**src/rtl/latency_monitor_pkg.sv**
```systemverilog
// Shared widths and FSM encoding for the per-core latency monitor.
package latency_monitor_pkg;

   localparam int DEF_TIME_WIDTH = 16;
   localparam int DEF_CNT_WIDTH  = 16;
   localparam int DEF_SUM_WIDTH  = 32;

   typedef enum logic [1:0] {
      IDLE = 2'd0,
      RUN  = 2'd1,
      DONE = 2'd2
   } state_t;

endpackage

```
**src/rtl/latency_monitor_if.sv**
```systemverilog
// Receive-side handshake, timestamp and statistics bundle between a NI and its latency monitor.
interface latency_monitor_if
   import latency_monitor_pkg::*;
#(
   parameter int TIME_WIDTH = DEF_TIME_WIDTH,
   parameter int CNT_WIDTH  = DEF_CNT_WIDTH,
   parameter int SUM_WIDTH  = DEF_SUM_WIDTH
);

   logic                  enable_global;
   logic [TIME_WIDTH-1:0] counter_num;
   logic [CNT_WIDTH-1:0]  expect_pkts;
   logic                  rx_valid;
   logic [TIME_WIDTH-1:0] rx_timestamp;
   logic                  rx_ready;
   logic                  lat_valid;
   logic [TIME_WIDTH-1:0] lat_value;
   logic [CNT_WIDTH-1:0]  pkt_count;
   logic [SUM_WIDTH-1:0]  lat_sum;
   logic [TIME_WIDTH-1:0] lat_max;
   logic [TIME_WIDTH-1:0] lat_min;
   logic                  receive_finish_flag;

   modport master (
      output enable_global, counter_num, expect_pkts, rx_valid, rx_timestamp,
      input  rx_ready, lat_valid, lat_value, pkt_count, lat_sum, lat_max, lat_min,
             receive_finish_flag
   );

   modport slave (
      input  enable_global, counter_num, expect_pkts, rx_valid, rx_timestamp,
      output rx_ready, lat_valid, lat_value, pkt_count, lat_sum, lat_max, lat_min,
             receive_finish_flag
   );

endinterface

```
**src/rtl/latency_monitor_gray2bin.sv**
```systemverilog
// Gray to binary decoder: each binary bit is the XOR of all Gray bits at or above it.
// Latency: combinational.
// Backpressure: none.
module latency_monitor_gray2bin #(
   parameter int WIDTH = 16
) (
   input  logic [WIDTH-1:0] gray,
   output logic [WIDTH-1:0] bin
);

   always_comb begin
      bin = '0;
      for (int i = 0; i < WIDTH; i++) begin
         bin[i] = ^(gray >> i);
      end
   end

endmodule

```
**src/rtl/latency_monitor.sv**
```systemverilog
// Per-core latency monitor: decodes Gray timestamps, accumulates count/sum/min/max, raises finish flag.
// Latency: lat_valid two edges after accept; finish flag one edge after the last retirement.
// Backpressure: rx_ready drops when paused, outside RUN, or once all expected packets are accepted.
module latency_monitor
   import latency_monitor_pkg::*;
#(
   parameter int TIME_WIDTH = DEF_TIME_WIDTH,
   parameter int CNT_WIDTH  = DEF_CNT_WIDTH,
   parameter int SUM_WIDTH  = DEF_SUM_WIDTH
) (
   input logic             clk_global,
   input logic             rst,
   latency_monitor_if.slave mon
);

   state_t state, next_state;

   logic [CNT_WIDTH-1:0]  exp_q;
   logic [CNT_WIDTH-1:0]  acc_cnt;
   logic                  rx_ready_c;
   logic                  accept;
   logic                  retire_done;

   logic [TIME_WIDTH-1:0] now_bin, inj_bin;
   logic [TIME_WIDTH-1:0] now_q, inj_q, diff_q;
   logic                  s1_vld, s2_vld;

   logic                  lat_valid_q;
   logic [TIME_WIDTH-1:0] lat_value_q;
   logic [CNT_WIDTH-1:0]  pkt_count_q;
   logic [SUM_WIDTH-1:0]  lat_sum_q;
   logic [TIME_WIDTH-1:0] lat_max_q, lat_min_q;
   logic                  finish_q;
   logic [SUM_WIDTH:0]    sum_ext;

   latency_monitor_gray2bin #(.WIDTH(TIME_WIDTH)) u_now_dec (
      .gray (mon.counter_num),
      .bin  (now_bin)
   );

   latency_monitor_gray2bin #(.WIDTH(TIME_WIDTH)) u_inj_dec (
      .gray (mon.rx_timestamp),
      .bin  (inj_bin)
   );

   assign accept      = mon.rx_valid && rx_ready_c;
   assign retire_done = (pkt_count_q == exp_q) && !s1_vld && !s2_vld;

   always_ff @(posedge clk_global) begin
      if (rst) begin
         state <= IDLE;
      end else begin
         state <= next_state;
      end
   end

   always_comb begin
      next_state = state;
      case (state)
         IDLE: begin
            if (mon.enable_global) begin
               next_state = (mon.expect_pkts == '0) ? DONE : RUN;
            end
         end
         RUN: begin
            if (retire_done) begin
               next_state = DONE;
            end
         end
         DONE:    next_state = DONE;
         default: next_state = IDLE;
      endcase
   end

   always_comb begin
      rx_ready_c = (state == RUN) && mon.enable_global && (acc_cnt < exp_q);
   end

   always_ff @(posedge clk_global) begin
      if (rst) begin
         exp_q   <= '0;
         acc_cnt <= '0;
      end else begin
         if (state == IDLE && mon.enable_global) begin
            exp_q <= mon.expect_pkts;
         end
         if (accept) begin
            acc_cnt <= acc_cnt + CNT_WIDTH'(1);
         end
      end
   end

   // Modular subtract absorbs a single counter wrap between injection and now.
   always_ff @(posedge clk_global) begin
      if (rst) begin
         s1_vld <= 1'b0;
         s2_vld <= 1'b0;
         now_q  <= '0;
         inj_q  <= '0;
         diff_q <= '0;
      end else begin
         s1_vld <= accept;
         s2_vld <= s1_vld;
         if (accept) begin
            now_q <= now_bin;
            inj_q <= inj_bin;
         end
         if (s1_vld) begin
            diff_q <= now_q - inj_q;
         end
      end
   end

   assign sum_ext = {1'b0, lat_sum_q} + {{(SUM_WIDTH + 1 - TIME_WIDTH){1'b0}}, diff_q};

   always_ff @(posedge clk_global) begin
      if (rst) begin
         lat_valid_q <= 1'b0;
         lat_value_q <= '0;
         pkt_count_q <= '0;
         lat_sum_q   <= '0;
         lat_max_q   <= '0;
         lat_min_q   <= '1;
      end else begin
         lat_valid_q <= s2_vld;
         if (s2_vld) begin
            lat_value_q <= diff_q;
            pkt_count_q <= pkt_count_q + CNT_WIDTH'(1);
            lat_sum_q   <= sum_ext[SUM_WIDTH] ? '1 : sum_ext[SUM_WIDTH-1:0];
            if (diff_q > lat_max_q) lat_max_q <= diff_q;
            if (diff_q < lat_min_q) lat_min_q <= diff_q;
         end
      end
   end

   // Set alongside the RUN->DONE edge; the DONE term covers the zero-packet path one edge later.
   always_ff @(posedge clk_global) begin
      if (rst) begin
         finish_q <= 1'b0;
      end else begin
         finish_q <= finish_q || (state == DONE) || (state == RUN && retire_done);
      end
   end

   assign mon.rx_ready            = rx_ready_c;
   assign mon.lat_valid           = lat_valid_q;
   assign mon.lat_value           = lat_value_q;
   assign mon.pkt_count           = pkt_count_q;
   assign mon.lat_sum             = lat_sum_q;
   assign mon.lat_max             = lat_max_q;
   assign mon.lat_min             = lat_min_q;
   assign mon.receive_finish_flag = finish_q;

endmodule

```
**src/flat_wrapper.sv**
```systemverilog
// flat-port wrapper written by rule: the top's interface ports become plain ports
module latency_monitor_flat import latency_monitor_pkg::*;
#(
   parameter int TIME_WIDTH = DEF_TIME_WIDTH,
   parameter int CNT_WIDTH  = DEF_CNT_WIDTH,
   parameter int SUM_WIDTH  = DEF_SUM_WIDTH
)
  (clk_global, rst, mon_enable_global, mon_counter_num, mon_expect_pkts, mon_rx_valid, mon_rx_timestamp, mon_rx_ready, mon_lat_valid, mon_lat_value, mon_pkt_count, mon_lat_sum, mon_lat_max, mon_lat_min, mon_receive_finish_flag);
  latency_monitor_if #(.TIME_WIDTH(TIME_WIDTH), .CNT_WIDTH(CNT_WIDTH), .SUM_WIDTH(SUM_WIDTH)) mon_i ();
  input logic clk_global;
  input logic rst;
  input wire logic [$bits(mon_i.enable_global)-1:0] mon_enable_global;
  input wire logic [$bits(mon_i.counter_num)-1:0] mon_counter_num;
  input wire logic [$bits(mon_i.expect_pkts)-1:0] mon_expect_pkts;
  input wire logic [$bits(mon_i.rx_valid)-1:0] mon_rx_valid;
  input wire logic [$bits(mon_i.rx_timestamp)-1:0] mon_rx_timestamp;
  output wire logic [$bits(mon_i.rx_ready)-1:0] mon_rx_ready;
  output wire logic [$bits(mon_i.lat_valid)-1:0] mon_lat_valid;
  output wire logic [$bits(mon_i.lat_value)-1:0] mon_lat_value;
  output wire logic [$bits(mon_i.pkt_count)-1:0] mon_pkt_count;
  output wire logic [$bits(mon_i.lat_sum)-1:0] mon_lat_sum;
  output wire logic [$bits(mon_i.lat_max)-1:0] mon_lat_max;
  output wire logic [$bits(mon_i.lat_min)-1:0] mon_lat_min;
  output wire logic [$bits(mon_i.receive_finish_flag)-1:0] mon_receive_finish_flag;
  assign mon_i.enable_global = mon_enable_global;
  assign mon_i.counter_num = mon_counter_num;
  assign mon_i.expect_pkts = mon_expect_pkts;
  assign mon_i.rx_valid = mon_rx_valid;
  assign mon_i.rx_timestamp = mon_rx_timestamp;
  assign mon_rx_ready = mon_i.rx_ready;
  assign mon_lat_valid = mon_i.lat_valid;
  assign mon_lat_value = mon_i.lat_value;
  assign mon_pkt_count = mon_i.pkt_count;
  assign mon_lat_sum = mon_i.lat_sum;
  assign mon_lat_max = mon_i.lat_max;
  assign mon_lat_min = mon_i.lat_min;
  assign mon_receive_finish_flag = mon_i.receive_finish_flag;
  latency_monitor #(.TIME_WIDTH(TIME_WIDTH), .CNT_WIDTH(CNT_WIDTH), .SUM_WIDTH(SUM_WIDTH)) u_core (.clk_global(clk_global), .rst(rst), .mon(mon_i));
endmodule
```
**config.mk**
```make
export PLATFORM = asap7
export DESIGN_NAME = latency_monitor_flat
export DESIGN_NICKNAME = d
export VERILOG_FILES = /design/src/rtl/latency_monitor_pkg.sv /design/src/rtl/latency_monitor_if.sv /design/src/rtl/latency_monitor_gray2bin.sv /design/src/rtl/latency_monitor.sv /design/src/flat_wrapper.sv
export SDC_FILE = /design/constraint.sdc
export NUM_CORES = 1
export LEC_CHECK = 0
export BUFFER_PORTS_ARGS = -buffer_cell BUFx2_ASAP7_75t_R
export CAP_MARGIN = 20
export CORE_UTILIZATION = 60
export CORNER = WC
export DETAILED_ROUTE_END_ITERATION = 8
export PLACE_DENSITY_LB_ADDON = 0.2
export SLEW_MARGIN = 20
export SYNTH_ARGS = -nofsm -noshare
export SYNTH_HDL_FRONTEND = slang
export SYNTH_SLANG_ARGS = --single-unit
export TNS_END_PERCENT = 5
```
**constraint.sdc**
```tcl
# times in ps, capacitances in fF
create_clock -name clk_global -period 1670 [get_ports clk_global]
set_input_delay 250.5 -clock clk_global [delete_from_list [all_inputs] [get_ports clk_global]]
set_output_delay 250.5 -clock clk_global [all_outputs]
set_load 5 [all_outputs]
```
==> results.md, run 1 <==
* Synthesized area at 171.8 sq um
* Placer Congestion at 0.5752
* P_int at 172.8 uW
* FF+latch count, synth at 182
* Largest net degree at the start of global routing at 92
* Post-Layout Cell Count at 1561
* Worst slew pin tran at 250.7 ps
* Worst-Skew Late Latency at 128 ps
* Tcrit/Tclk final at 45.67%
* Synth async-reset ratio at 0%
* Wire per inst at 1.992 um
* Sw Share at 27.35%
* Root buf cell: BUFx4
* Clock Skew at 9.635 ps
* Reg clk slew, reported paths at 25 ps
* Crit path launch type: flip-flop
* WHS Path Cells at 2
* Maxcap violations at 0
* Buffers on Ports at 150
* Die width at 18.92 um
* Overall routed net length at 3.109 mm
* Design area at 180.4 sq um
* Final hold violations at 0
* Placed instance area at 175.2 sq um
* DRC violations left at 0
* TritonRoute pass-1 iters at 4
* Crit path max fanout at 9
* Static Leak at 2452 nW
* Nets at 1479
* PnR worst setup slack at 907.3 ps
* Crit path time final at 762.7 ps
* CTS buffer count at 17
* Finish-stage setup viols at 0
* Yosys cell types at 40
* Hold WS at 102.0 ps
* Sequential cell area at 53.11 sq um
* First-pass GRT wire length at 5.004 mm
* Setup Total Neg Slack at 0 ps
* Net Count, Synth at 1463
* CTS max path bufs at 2
* Cell Rows at 62
* Fin util at 63.98%
* Chip height at 18.92 um
* Yosys warning count at 1
* RSZ-0062 raised after global routing: no
* Total grt overflow at 0
* Register area share after synthesis at 30.90%
* Main synth FF type: DFFHQNx1
* Setup bufs post-CTS at 0
* Outcome: completed
* Pwr Total at 241.2 uW
* Final Max Slew Viols at 0
* Worst EP required at 1774 ps
* Starting DRT DRC Count at 249
* Core Box Area at 282.0 sq um
* Clock share of power at 32.5%
* Logic gate share of total power at 21.8%
* H-tree depth at 4
* Syn Area/Cell at 0.1220 sq um
* Psw at 65.97 uW
* Post-DP HPWL at 2.357 mm
* Final ANT Viol Nets at 0
* Arrival time of the worst setup path at 867 ps
* Placed cells at 1529
* DR vias at 11668
* Crit end category: flip-flop
* Seq pwr share at 45.7%
* Fill cells at 1573
* Syn Inst Count at 1408
* Die area at 357.9 sq um
* Vias in the first global route at 10549
* Post_cts resized at 0
* Reg2reg setup slack at 907 ps
* FMAX at 1311 MHz
* Crit Path Category: reg2reg
* Area of the multi-input gates at 98.78 sq um
* Max IR drop VDD at 0.6099 mV
* Ant. Diodes at 0
* TritonCTS clock tree: built
* Worst Hold Class: reg2reg
* All-layer global routing usage at 10.45%
* Worst-case reg-to-reg path depth at 12
* Share of cells above drive strength 1 at 40.57%
* Slew HR at 21.65%
* Cell area power density at 1337 mW/mm^2
* Dpl ws at 830.1 ps
* Hold_buf cts at 0
* IO Count at 151
* CTS Sinks at 182
* Syn-to-layout area delta at 5.060%
* Starting Density at 60.90%
* Drt via density at 7.475
## sequential cells by signal, indices dropped and copies added, names as in the netlist
signal,count
u_core.mon.lat_max,16
u_core.mon.lat_min,16
u_core.s2_vld,1
u_core.mon.pkt_count,16
u_core.mon.lat_sum,32
u_core.s1_vld,1
u_core.acc_cnt,16
u_core.mon.receive_finish_flag,1
u_core.state,2
u_core.diff_q,16
u_core.mon.lat_value,16
u_core.mon.lat_valid,1
u_core.exp_q,16
u_core.now_q,16
u_core.inj_q,16
## cells in the final DEF (no fill, tap or decap), drive strengths merged, types with 29 or more instances in the layout
cell and count:
AND3 53, AND2 29, INV 194, XNOR2 83, BUF 179, NAND2 158
MAJ 38, DFFHQN 182, OA211 98, AO21 48, OR3 35, XOR2 49
OA21 33, NOR2 38, OR2 46
## logic make-up after synthesis
| family | after synthesis | share of synthesized area, % |
|---|---|---|
| flops | 182 | 30.90 |
| xor+xnor | 132 | 12.35 |
| compound gates | 286 | 19.63 |
| fa+ha+maj | 41 | 3.260 |
| simple gates | 421 | 22.27 |
| buf+inv | 346 | 11.59 |
## power groups by stage
stage                     Combinational [mW]  Clock, mW  Sequential (mW)
after CTS                             0.0527     0.0791            0.110
after detailed placement              0.0526          0            0.114
after global routing                  0.0548     0.0822            0.110
after floorplan                       0.0502          0            0.112
after global placement                0.0522          0            0.114
final                                 0.0526     0.0784            0.110
## synthesized netlist by cell type (5+ instances only)
cell      instances  area (sq um)
DFFHQNx1        182         53.07
OA21x2           33         3.368
OAI21x1          27         3.149
OR2x2            46         4.024
AND2x2           29         2.537
AO22x1           14         1.837
NAND2x1         158         13.82
NOR2x1           37         3.237
AND4x1           20         2.041
XNOR2x2          80         12.83
AO21x1           48         4.199
MAJx2            38         4.986
AOI21x1          14         1.633
OR4x1            20         2.041
AND3x1           53         4.636
XOR2x2           49         7.859
OR5x1            16         1.866
OAI22x1           5        0.7290
INVx1           184         8.048
OA211x2          98         11.43
AOI22x1          10         1.458
BUFx2           159         11.59
AO221x1          20         2.916
OR3x1            35         3.062
## layer usage
metal	share of wire (%)	global-route usage [%]	vias up	wire, um
M1	-	-	4659	-
M2	41	25.64	6299	1282
M3	49	20.70	597	1519
M4	7.0	1.933	113	219
M5	2.8	2.646	0	87
M6	0	0	0	0
M7	0	0	-	0
## cell type report
class | instances | area share [%]
Clock buffer | 20 | 2.036
Sequential cell | 182 | 29.44
Inverter | 184 | 4.484
Tap cell | 124 | 2.004
Clock inverter | 12 | 0.8727
Timing Repair Buffer | 159 | 6.424
Multi-Input combinational cell | 880 | 54.74
## worst paths after layout
kind                      startpoint                       to
min          u_core.mon.lat_value[0]  u_core.mon.lat_value[0]
max reg2reg         u_core.diff_q[0]   u_core.mon.lat_sum[22]
min reg2reg  u_core.mon.lat_value[0]  u_core.mon.lat_value[0]
max                 u_core.diff_q[0]   u_core.mon.lat_sum[22]
## critical path, stage by stage (launching register included)
cell,delay (ps)
DFFHQNx1,134
OR2x2,57
FAx1,47
INVx1,29
MAJx2,47
MAJx2,49
OA211x2,61
OA31x2,43
OA21x2,48
OR4x1,69
OR5x1,78
XNOR2x2,46
OA21x2,29
Power figures use the tool's default switching activity.
==> run 2, diff against run 1 <==
Settings changed: ABC_AREA set to 1, CORE_UTILIZATION 60 to 55.
Clock period 1670 ps to 640 ps, I/O delays scaled along.
==> run 2 against run 1 <==
Setup slack worse by 870 ps; cell count increased by 19%; total power rose to 3.1 times the previous value; first-iteration DRC count up 9.2%; clock skew down 0.31 ps; synthesized area is 11% higher; synthesized cell count up 13%; combinational power rose to 3.7 times the previous value.
==> results.md, run 2 <==
* Post-synth top area share at 27.94%
* CTS buffer count at 17
* Crit path time final at 599.5 ps
* Max stage delay on crit path at 101 ps
* Final Max Slew Viols at 0
* Synthesized area at 190.0 sq um
* FMAX at 1668 MHz
* Root buf cell: BUFx4
* IO Count at 151
* TritonCTS clock tree: built
* PnR worst setup slack at 40.54 ps
* Synth async-reset ratio at 0%
* Max layer used: M5
* Net Count, Synth at 1651
* Post-synth top area cell: DFFHQNx1
* All-layer global routing usage at 10.61%
* Fill cells at 1840
* Critical path buffer and inverter count at 4
* Starting Density at 55.86%
* M4 wire length at 255 um
* Reg clk slew, reported paths at 27 ps
* Yosys warning count at 1
* Total grt overflow at 0
* Cell Rows at 68
* Chip height at 20.58 um
* Crit path launch type: flip-flop
* Static Leak at 2795 nW
* Ranking of synthesized cells by area: DFFHQNx1, XOR2x2, AOI21x1, NOR2x1, NAND2x1
* Worst-Skew Late Latency at 130 ps
* Reg2reg setup slack at 70 ps
* Most frequent cells in the layout: INVx1, DFFHQNx1, BUFx2, NOR2x1, NAND2x1
* Maxcap violations at 0
* Tcrit/Tclk final at 93.67%
* Clock Skew at 9.327 ps
* Largest net degree at the start of global routing at 53
* DRT M2 WL at 1.431 mm
* Count leader, synth: INVx1
* Die area at 423.7 sq um
* Top cells by count, synth: INVx1, DFFHQNx1, NOR2x1
* Worst Hold Class: in2reg
* Finish-stage setup viols at 0
* Nets at 1765
* Starting DRT DRC Count at 272
* Crit path max-delay cell type: DFFHQNx1
* Crit Path Category: reg2out
* Arrival time of the worst setup path at 503 ps
* Ant. Diodes at 0
* Syn-to-layout area delta at 9.310%
* Wire per inst at 1.985 um
* Yosys cell types at 38
* Placer Congestion at 0.5754
* Commonest non-fill, non-tap cell in the layout: INVx1
* DR vias at 12883
* H-tree depth at 4
* Share of cells above drive strength 1 at 33.20%
* Syn Area/Cell at 0.1190 sq um
* FF+latch count, synth at 182
* M3 wire len at 1.906 mm
* DRC violations left at 0
* Crit path max fanout at 5
* Slew HR at 35.80%
* Register area share after synthesis at 27.94%
* Outcome: completed
* RSZ-0062 raised after global routing: no
* Max IR drop VDD at 1.716 mV
* CTS Sinks at 182
* Crit end category: output port
* Worst EP required at 544 ps
* Syn Inst Count at 1596
* Final ANT Viol Nets at 0
* Final hold violations at 0
* Largest register FFs at 32
* Die width at 20.58 um
* Hold_buf cts at 0
* Cell area power density at 3630 mW/mm^2
* Core Box Area at 340.1 sq um
* CP Cell Sequence: INVx2 > NOR2x1 > INVx1 > NAND2x1 > AOI211x1 > AND3x1 > NOR2x1 > INVx1 > AOI21x1 > BUFx3
* Overall routed net length at 3.691 mm
* Worst slew pin tran at 205.4 ps
* Setup Total Neg Slack at 0 ps
* Buffers on Ports at 150
* Worst path top cell family by delay: buffers and inverters
* Main synth FF type: DFFHQNx1
* Post-DP HPWL at 2.959 mm
* Vias in the first global route at 12406
* First-pass GRT wire length at 5.900 mm
* Dpl ws at 90.20 ps
* Drt via density at 6.930
* CTS max path bufs at 2
* TritonRoute pass-1 iters at 4
-- run 2: cell count changes after synthesis, moves of 24 or more --
cell     change
OAI21x1     +61
NOR2x1     +114
NAND3x1     +29
OA211x2     -81
AOI21x1    +110
OR2x2       -38
XOR2x2      +44
INVx1       +64
OR3x1       -30
BUFx2       -89
OA21x2      +61
AO21x1      +31
MAJx2       -24
-- run 2: cell type report --
cell class	count	area (sq um)	area share, %
clock buffers	28	6.386	3.075
clock inverters	4	0.3645	0.1755
inverters	265	11.93	5.744
multi-input cells	1066	118.4	57.00
flip-flops and latches	182	53.09	25.57
well taps	136	3.966	1.910
repair buffers	178	13.56	6.530
-- run 2: path summary, 6_finish.rpt --
kind	startpoint	cells after the start	endpoint
setup / recovery	u_core.exp_q[15]	10	mon_rx_ready
hold / removal	mon_counter_num[15]	3	u_core.now_q[15]
setup reg to reg	u_core.exp_q[15]	14	u_core.acc_cnt[14]
hold reg to reg	u_core.diff_q[8]	1	u_core.mon.lat_min[8]
-- run 2: repair_timing --
item	4_1_cts	5_1_grt
resized for setup	0	1
endpoints found under the setup margin	1	1
gates cloned	0	0
endpoints found under the hold margin	0	0
setup buffers	1	3
-- run 2: per-stage QoR --
step	utilization [%]	area, sq um	power, mW	hold slack [ps]	std cells
4_1_cts	60.99	207.4	0.7561	5.139	1856
6_report	61.06	207.6	0.7538	9.317	1859
3_5_place_dp	58.99	200.6	0.4920	100.4	1823
3_3_place_gp	58.99	200.6	0.4899	100.2	1823
2_1_floorplan	-	190.0	0.4707	94.88	1596
5_1_grt	61.06	207.6	0.7736	2.568	1859
-- run 2: worst register-to-register path, stage delays in order, from the launching register on --
cell and delay, ps:
DFFHQNx1 101, INVx2 23, NOR2x1 17, INVx1 23, NAND2x1 17, AOI211x1 32
AND3x1 48, NOR2x1 16, INVx1 22, AOI21x1 30, BUFx2 43, NAND2x2 36
BUFx3 75, NAND2x1 33, AOI21x1 24
-- run 2: cell families (layout without fill, tap and decap cells) --
| kind of cell | after synthesis | after routing | share of synthesized area, % |
|---|---|---|---|
| AO/OA/AOI/OAI | 424 | 424 | 24.42 |
| XOR/XNOR | 155 | 155 | 13.09 |
| adder cells (fa/ha/maj) | 17 | 17 | 1.289 |
| buffers and inverters | 348 | 475 | 9.755 |
| flip-flops | 182 | 182 | 27.94 |
| AND/OR/NAND/NOR | 470 | 470 | 23.50 |
-- run 2: power breakdown --
group | switching, mW | internal, mW | total (mW) | leakage, nW
Combinational | 0.102 | 0.0905 | 0.195 | 2180
Clock | 0.103 | 0.169 | 0.272 | 141
Sequential | 0.00881 | 0.278 | 0.287 | 478
-- run 2: layer usage --
metal  GRT usage, %  up-vias
M1                -     5281
M2            23.70     6965
M3            22.76      524
M4            2.431      113
M5            2.334        0
M6                0        0
M7                0        -
